--- config.mk ---
export PLATFORM = asap7
export DESIGN_NAME = crossbar_rr_router
export DESIGN_NICKNAME = d
export VERILOG_FILES = /design/src/rtl/crossbar_pkg.sv /design/src/rtl/crossbar_fifo.sv /design/src/rtl/xbar_rr_arbiter.sv /design/src/rtl/crossbar_rr_router.sv
export SDC_FILE = /design/constraint.sdc
export NUM_CORES = 1
export LEC_CHECK = 0
export BUFFER_PORTS_ARGS = -buffer_cell BUFx4_ASAP7_75t_R
export CAP_MARGIN = 20
export CORE_ASPECT_RATIO = 1.5
export CORE_MARGIN = 1
export CORE_UTILIZATION = 60
export CORNER = TC
export DETAILED_ROUTE_END_ITERATION = 12
export PLACE_DENSITY = 0.83
export SETUP_SLACK_MARGIN = 50.0
export SYNTH_ARGS = -nofsm -noshare
export SYNTH_HDL_FRONTEND = slang
export SYNTH_HIERARCHICAL = 1
export SYNTH_MINIMUM_KEEP_SIZE = 0
export SYNTH_SLANG_ARGS = --single-unit
--- constraint.sdc ---
# times in ps, capacitances in fF
create_clock -name clk -period 600 [get_ports clk]
set_input_delay 30 -clock clk [delete_from_list [all_inputs] [get_ports clk]]
set_output_delay 30 -clock clk [all_outputs]
set_load 2 [all_outputs]
--- src/rtl/crossbar_pkg.sv ---
// Purpose: shared control-word layout and write-qualification helper for the crossbar router.
// Latency: n/a (types, constants and a pure function only).
// Backpressure: n/a.
package crossbar_pkg;

  // Default control-word geometry; matches the router's default parameters.
  localparam int CTRL_BW     = 32;
  localparam int CTRL_AW     = 4;
  localparam int CTRL_IW     = 2;
  localparam int CTRL_OW     = 2;
  // write + en flag bits carried alongside the index fields
  localparam int CTRL_FLAG_W = 2;
  localparam int CTRL_PAD_W  = CTRL_BW - CTRL_AW - CTRL_IW - CTRL_OW - CTRL_FLAG_W;

  // MSB-first layout: addr | write | in_idx | out_idx | en | unused
  typedef struct packed {
    logic [CTRL_AW-1:0]    addr;
    logic                  write;
    logic [CTRL_IW-1:0]    in_idx;
    logic [CTRL_OW-1:0]    out_idx;
    logic                  en;
    logic [CTRL_PAD_W-1:0] pad;
  } ctrl_word_t;

  // A control word updates the table only when it is valid, a write, aimed at
  // this block, and both indices name ports that actually exist.
  function automatic logic ctrl_match(
    input logic        val,
    input logic        write,
    input int unsigned addr,
    input int unsigned block_addr,
    input int unsigned in_idx,
    input int unsigned n_inputs,
    input int unsigned out_idx,
    input int unsigned n_outputs
  );
    return val && write && (addr == block_addr) &&
           (in_idx < n_inputs) && (out_idx < n_outputs);
  endfunction

endpackage

--- src/rtl/crossbar_fifo.sv ---
// Purpose: small generic FIFO with async-reset storage, head/tail pointers and occupancy count.
// Latency: 1 cycle push-to-head (registered storage, no bypass).
// Backpressure: full blocks push; pop is honoured even when full (push and pop may share a cycle).
module crossbar_fifo #(
  parameter int W     = 32,
  parameter int DEPTH = 2
) (
  input  logic         clk,
  input  logic         reset,
  input  logic         push,
  input  logic [W-1:0] push_dat,
  input  logic         pop,
  output logic         full,
  output logic         empty,
  output logic [W-1:0] head
);

  localparam int PW = (DEPTH > 1) ? $clog2(DEPTH) : 1;
  localparam int CW = $clog2(DEPTH + 1);

  logic [DEPTH-1:0][W-1:0] mem;
  logic [PW-1:0]           wr_ptr;
  logic [PW-1:0]           rd_ptr;
  logic [CW-1:0]           cnt;
  logic                    do_push;
  logic                    do_pop;

  assign full    = (cnt == CW'(DEPTH));
  assign empty   = (cnt == '0);
  assign head    = mem[rd_ptr];
  assign do_push = push && !full;
  assign do_pop  = pop && !empty;

  // Pointers wrap explicitly so non-power-of-two depths work.
  function automatic logic [PW-1:0] bump(input logic [PW-1:0] p);
    return (p == PW'(DEPTH - 1)) ? '0 : p + PW'(1);
  endfunction

  // Storage, pointers and count advance on accepted push/pop.
  always_ff @(posedge clk or negedge reset) begin
    if (!reset) begin
      mem    <= '0;
      wr_ptr <= '0;
      rd_ptr <= '0;
      cnt    <= '0;
    end else begin
      if (do_push) begin
        mem[wr_ptr] <= push_dat;
        wr_ptr      <= bump(wr_ptr);
      end
      if (do_pop) begin
        rd_ptr <= bump(rd_ptr);
      end
      if (do_push && !do_pop) begin
        cnt <= cnt + CW'(1);
      end else if (!do_push && do_pop) begin
        cnt <= cnt - CW'(1);
      end
    end
  end

endmodule

--- src/rtl/xbar_rr_arbiter.sv ---
// Purpose: combinational round-robin arbiter with an optional grant lock for one crossbar output.
// Latency: 0 cycles (pure combinational).
// Backpressure: a set lock with its input still requesting pins the grant so a stalled beat stays stable.
module xbar_rr_arbiter #(
  parameter  int N  = 4,
  localparam int IW = (N > 1) ? $clog2(N) : 1
) (
  input  logic [N-1:0]  req,
  input  logic [IW-1:0] ptr,
  input  logic          lock,
  input  logic [IW-1:0] lock_idx,
  output logic [N-1:0]  grant_onehot,
  output logic [IW-1:0] grant_idx,
  output logic          any
);

  logic found;

  // Locked input wins if it still requests; otherwise first requester at or after ptr.
  always_comb begin
    grant_idx    = '0;
    grant_onehot = '0;
    found        = 1'b0;
    any          = |req;
    if (lock && req[lock_idx]) begin
      grant_idx = lock_idx;
      found     = 1'b1;
    end else begin
      for (int k = 0; k < N; k++) begin
        if (!found && req[(int'(ptr) + k) % N]) begin
          found     = 1'b1;
          grant_idx = IW'((int'(ptr) + k) % N);
        end
      end
    end
    if (found) begin
      grant_onehot[grant_idx] = 1'b1;
    end
  end

endmodule

--- src/rtl/crossbar_rr_router.sv ---
// Purpose: N_INPUTS x N_OUTPUTS buffered crossbar; table-routed inputs, round-robin arbitration per output.
// Latency: 1 cycle from input accept to send_val (registered FIFO head, no bypass).
// Backpressure: recv_rdy = input FIFO not full; a stalled output holds its grant until the beat transfers.
module crossbar_rr_router
  import crossbar_pkg::*;
#(
  parameter int BIT_WIDTH         = CTRL_BW,
  parameter int N_INPUTS          = 4,
  parameter int N_OUTPUTS         = 4,
  parameter int QUEUE_DEPTH       = 2,
  parameter int ADDRESS_BIT_WIDTH = CTRL_AW,
  parameter int BLOCK_ADDRESS     = 2
) (
  input  logic                                 clk,
  input  logic                                 reset,
  input  logic [N_INPUTS-1:0][BIT_WIDTH-1:0]   recv_msg,
  input  logic [N_INPUTS-1:0]                  recv_val,
  output logic [N_INPUTS-1:0]                  recv_rdy,
  output logic [N_OUTPUTS-1:0][BIT_WIDTH-1:0]  send_msg,
  output logic [N_OUTPUTS-1:0]                 send_val,
  input  logic [N_OUTPUTS-1:0]                 send_rdy,
  input  logic [BIT_WIDTH-1:0]                 ctrl_msg,
  input  logic                                 ctrl_val,
  output logic                                 ctrl_rdy
);

  localparam int AW       = ADDRESS_BIT_WIDTH;
  localparam int IW       = $clog2(N_INPUTS);
  localparam int OW       = $clog2(N_OUTPUTS);
  localparam int EN_LSB   = BIT_WIDTH - (AW + IW + OW + CTRL_FLAG_W);
  localparam int OUT_LSB  = EN_LSB + 1;
  localparam int IN_LSB   = OUT_LSB + OW;
  localparam int WR_LSB   = IN_LSB + IW;
  localparam int ADDR_LSB = WR_LSB + 1;

  if (AW + IW + OW + CTRL_FLAG_W > BIT_WIDTH) begin : g_ctrl_width_check
    $error("crossbar_rr_router: control fields do not fit in BIT_WIDTH");
  end

  // Control-word fields
  logic [AW-1:0] ctrl_addr;
  logic          ctrl_write;
  logic [IW-1:0] ctrl_in;
  logic [OW-1:0] ctrl_out;
  logic          ctrl_en;
  logic          tbl_wr;
  logic          unused_ctrl;

  // Routing table
  logic [N_INPUTS-1:0]         route_en;
  logic [N_INPUTS-1:0][OW-1:0] route_out;

  // Input FIFOs
  logic [N_INPUTS-1:0]                push;
  logic [N_INPUTS-1:0]                pop;
  logic [N_INPUTS-1:0]                full;
  logic [N_INPUTS-1:0]                empty;
  logic [N_INPUTS-1:0][BIT_WIDTH-1:0] head;

  // Per-output arbitration state
  logic [N_OUTPUTS-1:0][N_INPUTS-1:0] req;
  logic [N_OUTPUTS-1:0][N_INPUTS-1:0] grant_oh;
  logic [N_OUTPUTS-1:0][IW-1:0]       grant_idx;
  logic [N_OUTPUTS-1:0]               any_req;
  logic [N_OUTPUTS-1:0]               xfer;
  logic [N_OUTPUTS-1:0][IW-1:0]       ptr;
  logic [N_OUTPUTS-1:0]               lock;
  logic [N_OUTPUTS-1:0][IW-1:0]       lock_idx;

  assign ctrl_rdy    = 1'b1;
  assign ctrl_addr   = ctrl_msg[ADDR_LSB +: AW];
  assign ctrl_write  = ctrl_msg[WR_LSB];
  assign ctrl_in     = ctrl_msg[IN_LSB +: IW];
  assign ctrl_out    = ctrl_msg[OUT_LSB +: OW];
  assign ctrl_en     = ctrl_msg[EN_LSB];
  // Padding bits below the en flag carry no meaning.
  assign unused_ctrl = ^ctrl_msg;
  assign tbl_wr      = ctrl_match(ctrl_val, ctrl_write,
                                  32'(ctrl_addr), 32'(BLOCK_ADDRESS),
                                  32'(ctrl_in), 32'(N_INPUTS),
                                  32'(ctrl_out), 32'(N_OUTPUTS));

  // Table write lands at the edge; the new route is seen from the next cycle.
  always_ff @(posedge clk or negedge reset) begin
    if (!reset) begin
      route_en  <= '0;
      route_out <= '0;
    end else if (tbl_wr) begin
      route_en[ctrl_in]  <= ctrl_en;
      route_out[ctrl_in] <= ctrl_out;
    end
  end

  // Inputs buffer regardless of route state; only FIFO occupancy throttles them.
  for (genvar i = 0; i < N_INPUTS; i++) begin : g_in
    assign push[i] = recv_val[i] && !full[i];
    crossbar_fifo #(
      .W     (BIT_WIDTH),
      .DEPTH (QUEUE_DEPTH)
    ) u_fifo (
      .clk      (clk),
      .reset    (reset),
      .push     (push[i]),
      .push_dat (recv_msg[i]),
      .pop      (pop[i]),
      .full     (full[i]),
      .empty    (empty[i]),
      .head     (head[i])
    );
  end

  assign recv_rdy = ~full;

  // Each non-empty, enabled input requests exactly the output its table entry names today.
  always_comb begin
    req = '0;
    for (int o = 0; o < N_OUTPUTS; o++) begin
      for (int i = 0; i < N_INPUTS; i++) begin
        req[o][i] = !empty[i] && route_en[i] && (route_out[i] == OW'(o));
      end
    end
  end

  for (genvar o = 0; o < N_OUTPUTS; o++) begin : g_out
    xbar_rr_arbiter #(
      .N (N_INPUTS)
    ) u_arb (
      .req          (req[o]),
      .ptr          (ptr[o]),
      .lock         (lock[o]),
      .lock_idx     (lock_idx[o]),
      .grant_onehot (grant_oh[o]),
      .grant_idx    (grant_idx[o]),
      .any          (any_req[o])
    );
    assign send_val[o] = any_req[o];
    assign send_msg[o] = any_req[o] ? head[grant_idx[o]] : '0;
    assign xfer[o]     = any_req[o] && send_rdy[o];
  end

  // An input targets one output at most, so OR-ing grants never double-pops a FIFO.
  always_comb begin
    pop = '0;
    for (int o = 0; o < N_OUTPUTS; o++) begin
      for (int i = 0; i < N_INPUTS; i++) begin
        pop[i] = pop[i] | (xfer[o] & grant_oh[o][i]);
      end
    end
  end

  // Pointer moves past the winner on transfer; a stalled beat locks its grant until it goes or is remapped.
  always_ff @(posedge clk or negedge reset) begin
    if (!reset) begin
      ptr      <= '0;
      lock     <= '0;
      lock_idx <= '0;
    end else begin
      for (int o = 0; o < N_OUTPUTS; o++) begin
        if (xfer[o]) begin
          ptr[o]  <= (grant_idx[o] == IW'(N_INPUTS - 1)) ? '0 : grant_idx[o] + IW'(1);
          lock[o] <= 1'b0;
        end else if (tbl_wr && lock[o] && (ctrl_in == lock_idx[o])) begin
          lock[o] <= 1'b0;
        end else if (send_val[o]) begin
          lock[o]     <= 1'b1;
          lock_idx[o] <= grant_idx[o];
        end
      end
    end
  end

endmodule

* Word-level counts from Yosys, hierarchy flattened
Index checks and enable logic that the tools add are counted.
** Word-level totals
- Register bits :: 304
- Output and inout port bits :: 137
- Word-level logic and storage cells :: 514
** Cells by class
- $add $sub $neg :: 32
- $lt $le $gt $ge :: 42
- Eq/ne operators :: 25
- Mux-type cells :: 186
- Bitwise operators :: 49
- Reductions and logical operators :: 143
** Operators by type and width (count)
- $mux 32 :: 20
- $bmux 32 s2 :: 4
- $bwmux 64 :: 4
- $demux 32 s1 :: 4
- $mux 1 :: 89
- $logic_and 1x1->1 :: 79
- $mux 2 :: 33
- $lt 3x4->1 const B :: 12
- $bmux 1 s2 :: 20
- $lt 2x3->1 const B :: 13
- $eq 2x2->1 const B :: 16
- $logic_not 1->1 :: 28
- $add 2x1->2 const B :: 12
- $reduce_or 2->1 :: 12
- $add 2x2->2 const B :: 8
- $and 1x1->1 :: 16
- $logic_not 2->1 :: 8
- $lt 1x2->1 const B :: 8
- $mux 4 :: 4
- $reduce_or 4->1 :: 4
- $and 1x1->1 const A :: 12
- $or 1x1->1 :: 12
- $reduce_and 3->1 :: 4
- $reduce_bool 3->1 :: 4
- other kinds (14) :: 51

* Logic depth before layout (Yosys ltp)
Gate-level depths: netlist (run 1).
- Depth in word-level cells :: 33
- Depth in mapped cells :: 14
- Mapped depth without buffers :: 14

* Cells and area by module
The synthesis (run 1) kept the hierarchy.
** By module, submodules not included
- crossbar_fifo :: times used 4, cells an instance 337, area each 50.811 µm², seq. area each 25.777 µm²
- crossbar_rr_router :: times used 1, cells an instance 1136, area each 107.688 µm², seq. area each 12.131 µm²
- xbar_rr_arbiter at g_out[0].u_arb ... :: times used 3, cells an instance 46, area each 4.184 µm², seq. area each 0.000 µm²
- xbar_rr_arbiter at g_out[3].u_arb :: times used 1, cells an instance 42, area each 3.907 µm², seq. area each 0.000 µm²

* Worst setup path after synthesis (run 1)
OpenSTA, ideal clock, no wires.
- Kind :: register to output
- Start point :: register g_in[3].u_fifo.cnt[0]
- End point :: output port send_msg[66] in the netlist's numbering
- Arrival time :: 459.2 ps
- Setup slack :: 110.8 ps
- Cell stages (with the launch flop) :: 15
- Path buffers :: 3
- Cell sequence :: DFFASRHQNx1 > AND2x2 > OR4x1 > INVx1 > AND2x2 > AO21x1 > AO22x1 > OR4x1 > AND2x2 > BUFx3 > BUFx3 > BUFx2 > OA211x2 > INVx1 > OA211x2
** RTL lines
- start, declared :: RTL line crossbar_fifo.sv:24 : logic [CW-1:0] cnt;
- start signal, assigned :: RTL line crossbar_fifo.sv:55 : cnt <= cnt + CW'(1);
- start signal, assigned :: RTL line crossbar_fifo.sv:57 : cnt <= cnt - CW'(1);
- end, declared :: RTL line crossbar_rr_router.sv:19 : output logic [N_OUTPUTS-1:0][BIT_WIDTH-1:0] send_msg,

==> run metrics, run 1 <==
Synthesis Warnings=40; clk slew on worst S/H paths=20 ps; fraction of registers with async set/reset=100%; Area contributors post-synth=DFFASRHQNx1, NAND2x1, OA211x2, OA21x2, INVx1; Clock Sinks=304; CP max FO=8; Worst Tran Pin Value=259 ps; CTS root buf=BUFx8; I/O Buffers=284; clk_skew=9.83 ps; origin of the worst min-delay path=recv_msg[101]; Reg-to-Reg Start=g_in[1].u_fifo/cnt[1]$_DFFE_PN0P_; drt initial violations=681; worst-skew pair later-pin latency=92 ps; Layout Cells excl Fill=3731; CTS buffer count=18; First-pass DRT Iterations=4; Slowest Stage Delay on Critical Path=68 ps; area grow syn2layout=26.6%; Endpoint, Worst Hold=g_in[3].u_fifo/mem[37]$_DFFE_PN0P_; final setup fails=0; Synth cell types=39; WL per Instance=2.60 um; PwrDens=9800 mW/mm2; hold path depth=4; worst min path class=in2reg; most frequent cell after synthesis=NAND2x1; via count=28496; CP required=570 ps; Hold Violations, Final=0; #FFs+latches synth=304; Via density=7.64; largest net degree at the start of global routing=92; # Max-Cap Violations=0; Post-DP HPWL=6.29 mm; top-level I/O count=308; first-pass GRT wire length=14.1 mm; final worst path period share=98.1%; row count=105; Antenna Nets Post-Route=0; Inserted Diodes=0; crit end category=output port; Mapped Area=327 um2; leak pwr=408 nW; peak supply drop=4.11 mV; Die Area=645 um2; placed cells=3310; height of the chip=30.6 um; GRT Residual Overflow=0; internal reg-to-reg setup slack=102 ps; worst-case reg-to-reg path depth=14; slew margin rel.=19.0%; Slowest cell on crit path=DFFASRHQNx1; RSZ-0062 raised after global routing=yes; Die Wd=21.1 um; RePlAce Congestion=0.596; Worst setup SP type=register; vias in the first global route=25674; Mapped Cells=2664; crit-path cells=AND2x4, OR4x1, INVx2, NOR2x1, AND2x2, OA21x2, OR4x1, AND2x6, BUFx16f, NAND2x2, OA211x2, INVx1, OA211x2, BUFx6f; fmax=1.70 GHz; Post-synth top cells=NAND2x1, INVx1, DFFASRHQNx1, OA21x2, OA211x2; CTS tree=built; Post-Syn Area per Cell=0.123 um2; Routed WL=9.72 mm; minimum clock period after layout=589 ps; Synth top area share=35.2%; critical path arrival=559 ps; fillcell total=2525; status=completed; Slew Viols, Final=0; Worst R2R End=g_in[3].u_fifo/rd_ptr$_DFFE_PN0P_; number of nets in the layout=3680; Post-synth top flop=DFFASRHQNx1; H-tree level count=1; drt drc=0; CP Class=reg2out; clk buf depth=3; core area=539 um2; setup TNS=0 ps; layout cell share with drive strength beyond 1=50.3%; sequential share of the synthesized area=35.2%; Initial Utilization=60.8%; area leader, netlist=DFFASRHQNx1; all-layer global routing usage=17.4%
## final cells by class
class / count / area, um2 / area share [%]
clock buffer: 25 / 6.20 / 1.50
tap: 210 / 6.12 / 1.48
clock inverter: 7 / 0.802 / 0.193
inverter: 405 / 18.3 / 4.40
sequential: 304 / 115 / 27.8
timing repair buffer: 715 / 76.0 / 18.3
tie: 305 / 13.3 / 3.22
multi-input combinational: 1760 / 179 / 43.1
## placed cells by master (no fill, tap or decap), types with 4 or more instances in the layout
cell	netlist	final
OA21x2	297	297
DFFASRHQNx1	304	304
BUFx12f	28	27
AND3x1	24	24
AO211x2	4	4
NAND2x1	400	331
BUFx16f	0	20
AND2x2	181	162
AO32x1	7	7
OR2x2	9	9
AOI22x1	5	5
INVx6	0	4
XOR2x2	8	8
BUFx4	0	170
AND4x1	10	6
AO221x1	4	4
XNOR2x2	12	12
AND4x2	1	5
INVx1	397	379
NOR2x1	138	136
BUFx3	9	61
BUFx6f	15	148
BUFx4f	19	12
TIEHIx1	5	305
AOI21x1	7	7
AO21x1	181	181
BUFx2	123	293
INVx2	5	22
AND2x4	1	21
OR3x1	11	11
BUFx8	0	7
OAI21x1	18	18
OA211x2	276	276
AO21x2	119	119
NAND2x2	4	73
OR4x1	28	27
## worst max-delay path, delay by kind of cell, from the launching register on
family / cells / cell delay, ps
AND/OR/NAND/NOR: 7 / 212
flip-flops: 1 / 68
AO/OA/AOI/OAI: 3 / 93
buffers and inverters: 4 / 81
## worst max-delay path by stage
stage	start	end	slack, ps	cells past startpoint
after global routing	g_in[0].u_fifo/cnt[1]$_DFFE_PN0P_	send_msg[67]	0.8	14
after CTS	g_in[0].u_fifo/cnt[1]$_DFFE_PN0P_	send_msg[88]	22	14
final	g_in[0].u_fifo/cnt[1]$_DFFE_PN0P_	send_msg[49]	11	14
after global placement	g_in[0].u_fifo/cnt[1]$_DFFE_PN0P_	send_msg[63]	59	14
after floorplan	g_in[3].u_fifo/cnt[0]$_DFFE_PN0P_	send_msg[66]	111	14
after detailed placement	g_in[0].u_fifo/cnt[1]$_DFFE_PN0P_	send_msg[63]	50	14
## logic make-up (layout without fill, tap and decap cells)
logic type | count (synthesis) | in the layout | share of synthesized area, %
AO/OA/AOI/OAI | 921 | 921 | 29.6
XOR/XNOR | 20 | 20 | 0.980
buffers and inverters | 599 | 1152 | 12.0
flip-flops | 304 | 304 | 35.2
other | 5 | 305 | 0.0668
AND/OR/NAND/NOR | 815 | 819 | 22.1
## stage by stage
step	hold WS [ps]	setup WS, ps	cell area (um2)	util [%]	power (W)
2_1_floorplan	8.84	111	341	-	0.00307
3_3_place_gp	47.0	59.0	359	66.7	0.00330
3_5_place_dp	52.2	50.4	359	66.7	0.00334
4_1_cts	0.0526	22.4	407	75.5	0.00394
5_1_grt	0.0484	0.778	414	76.9	0.00417
6_report	3.55	11.5	414	76.9	0.00406
## what timing repair did
item | 4_1_cts | 5_1_grt
hold buffers | 282 | 7
pin swaps | 61 | 51
cloned | 34 | 11
setup buffers | 43 | 12
endpoints found under the hold margin | 361 | 8
setup endpoints to repair | 128 | 128
## registers in the layout (all words and copies together), names as in the netlist
register,cells
ptr,8
g_in.u_fifo/rd_ptr,4
g_in.u_fifo/cnt,8
lock,4
route_out,8
g_in.u_fifo/mem,256
route_en,4
g_in.u_fifo/wr_ptr,4
lock_idx,8
## routing by layer
| metal | vias up | global-route usage, % | wire length, um |
|---|---|---|---|
| M4 | 356 | 5.63 | 1630 |
| M6 | 0 | 0 | 1 |
| M2 | 15213 | 35.5 | 2530 |
| M5 | 5 | 5.94 | 567 |
| M3 | 2778 | 37.8 | 4980 |
| M1 | 10144 | - | - |
| M7 | - | 0 | 0 |
## power breakdown
group	internal [W]	switching [W]	total, W
Sequential	0.000994	0.000217	0.00121
Combinational	0.00120	0.00120	0.00241
Clock	0.000222	0.000224	0.000446
Note: power is estimated with default switching activity, not from simulation.
==> run 2: changes to the inputs <==
--- a/config.mk
+++ b/config.mk
@@ -9,10 +9,9 @@
 export CAP_MARGIN = 20
 export CORE_ASPECT_RATIO = 1.5
 export CORE_MARGIN = 1
-export CORE_UTILIZATION = 60
+export CORE_UTILIZATION = 35
 export CORNER = TC
 export DETAILED_ROUTE_END_ITERATION = 12
-export PLACE_DENSITY = 0.83
 export SETUP_SLACK_MARGIN = 50.0
 export SYNTH_ARGS = -nofsm -noshare
 export SYNTH_HDL_FRONTEND = slang
==> constraint.sdc (replaced) <==
# times in ps, capacitances in fF
create_clock -name clk -period 520 [get_ports clk]
set_input_delay 26 -clock clk [delete_from_list [all_inputs] [get_ports clk]]
set_output_delay 26 -clock clk [all_outputs]
set_load 2 [all_outputs]
==> run 2 against run 1 <==
Effect of this change: the run now ends with negative setup slack unresolved; count of clock-buffer cells in the layout decreased by 3; sequential power increased by 15%; combinational power increased by 21%; sequential cell count unchanged; sequential share of layout area decreased by 1.0 points.
==> run metrics, run 2 (synthesized netlist as in run 1, its figures left out) <==
Int Power=0.00290 W; via count=28382; logic gate share of total power=60.1%; area grow syn2layout=31.6%; Routed WL=10.4 mm; worst-skew pair later-pin latency=92 ps; I/O Buffers=284; critical path arrival=557 ps; post-layout util=46.4%; Via density=7.07; pre-CTS WS=22.0 ps; crit end category=output port; Die Area=0.00106 mm2; status=finished, violations left; clock share of power=11.2%; slew margin rel.=16.2%; core area=928 um2; drt drc=0; CTS buffer count=19; Layout Cells excl Fill=4016; Switching Fraction=40.2%; Final WS setup=-63.4 ps; fillcell total=5222; Inserted Diodes=0; origin of the worst min-delay path=recv_msg[22]; fmax=1.71 GHz; placed cells=3391; Initial Utilization=35.3%; Die Wd=27.0 um; max reg flops=256; layout cell share with drive strength beyond 1=52.8%; largest net degree at the start of global routing=88; CP Class=reg2out; PwrDens=11300 mW/mm2; height of the chip=39.5 um; violated checks=negative setup slack; clk slew on worst S/H paths=19 ps; GRT Residual Overflow=0; RePlAce Congestion=0.586; top-level I/O count=308; Switch Pwr=0.00195 W; RSZ-0062 raised after global routing=yes; most frequent cells in the layout=BUFx2, INVx1, NAND2x1; WL per Instance=2.60 um; Clock Sinks=304; clk_skew=9.43 ps; Crit. Startpoint=g_in[0].u_fifo/cnt[1]$_DFFE_PN0P_; First-pass DRT Iterations=5; final worst path period share=112%; all-layer global routing usage=11.3%; Top reg by flops=g_in.u_fifo/mem; Worst setup SP type=register; vias in the first global route=24931; CP required=494 ps; Hold Violations, Final=0; Worst Tran Pin Value=268 ps; CTS tree=built; H-tree level count=1; number of nets in the layout=3900; final setup fails=128; Hold Slack=4.48 ps; Reg-to-Reg Start=g_in[1].u_fifo/cnt[0]$_DFFE_PN0P_; CP max FO=65; row count=138; first-pass GRT wire length=14.9 mm; drt initial violations=601; area of the multi-input gates=178 um2; register area=115 um2; # Max-Cap Violations=0; sequential power share=28.7%; most common cell after layout, fill and taps aside=BUFx2; peak supply drop=3.31 mV; leak pwr=420 nW; minimum clock period after layout=583 ps; clk buf depth=3; Slew Viols, Final=0; CTS root buf=BUFx8; Antenna Nets Post-Route=0; worst min path class=in2reg; Post-DP HPWL=7.37 mm
[run 2: cell types whose count changed in the layout (fill, tap and decap cells not counted), moves of 5 or more]
| cell | change |
|---|---|
| BUFx2 | +206 |
| BUFx6f | -11 |
| NAND2x2 | -24 |
| NAND2x1 | +24 |
| BUFx10 | +5 |
| BUFx3 | +5 |
| BUFx4 | +20 |
[run 2: power groups by stage]
stage	clock network (W)	logic, W	registers (W)
finish	0.000542	0.00291	0.00139
CTS	0.000548	0.00285	0.00139
global placement	0	0.00250	0.00140
floorplan	0	0.00216	0.00139
global route	0.000566	0.00302	0.00141
detailed placement	0	0.00251	0.00140
[run 2: area by class of cell]
type	instances	share of cell area (%)
clock buffer	22	1.45
tie	305	3.10
timing repair buffer	933	21.0
tap	276	1.87
clock inverter	10	0.305
inverter	405	4.25
sequential	304	26.8
multi-input combinational	1761	41.2
[run 2: worst paths after layout]
check                                                      to  slack [ps]  cells after the start
hold / removal             g_in[0].u_fifo/mem[22]$_DFFE_PN0P_           4                      4
setup reg to reg            g_in[0].u_fifo/cnt[0]$_DFFE_PN0P_          38                     15
max in group asynchronous   g_in[2].u_fifo/mem[9]$_DFFE_PN0P_         411                      5
hold reg to reg                            ptr[0]$_DFFE_PN0P_          58                      1
min in group asynchronous  g_in[3].u_fifo/mem[28]$_DFFE_PN0P_           6                      5
setup / recovery                                  send_msg[0]         -63                     13
[run 2: per-layer routing]
| layer | up-vias | part of all wire [%] | routed length, um | track usage (%) |
|---|---|---|---|---|
| M6 | 0 | 0 | 0 | 0 |
| M7 | - | 0 | 0 | 0 |
| M2 | 15937 | 35 | 3610 | 24.9 |
| M1 | 10584 | - | - | - |
| M3 | 1653 | 53 | 5580 | 25.7 |
| M4 | 208 | 9.3 | 975 | 1.81 |
| M5 | 0 | 2.6 | 272 | 2.07 |
[run 2: critical path, stage by stage, from the launching register on]
cell and delay (ps):
DFFASRHQNx1 65, AND2x4 30, INVx1 9, AND4x2 45, BUFx6f 22, AO21x2 24, AO32x1 25, OA21x2 28
INVx4 12, BUFx12f 23, OA211x2 71, INVx1 9, OA211x2 31, BUFx4 29
[run 2: what timing repair did]
| action | in CTS | in global routing |
|---|---|---|
| endpoints found under the hold margin | 374 | 9 |
| setup buffers | 32 | 24 |
| endpoints found under the setup margin | 131 | 135 |
| pin swaps | 45 | 48 |
| hold buffers | 495 | 4 |
| cloned | 28 | 10 |
[run 2: stage by stage]
step | power [W] | cell area [um2] | TNS (ps)
6_report | 0.00485 | 431 | -5682
2_1_floorplan | 0.00355 | 341 | 0
4_1_cts | 0.00479 | 423 | -5294
5_1_grt | 0.00500 | 431 | -7612
3_5_place_dp | 0.00392 | 364 | 0
3_3_place_gp | 0.00390 | 364 | 0
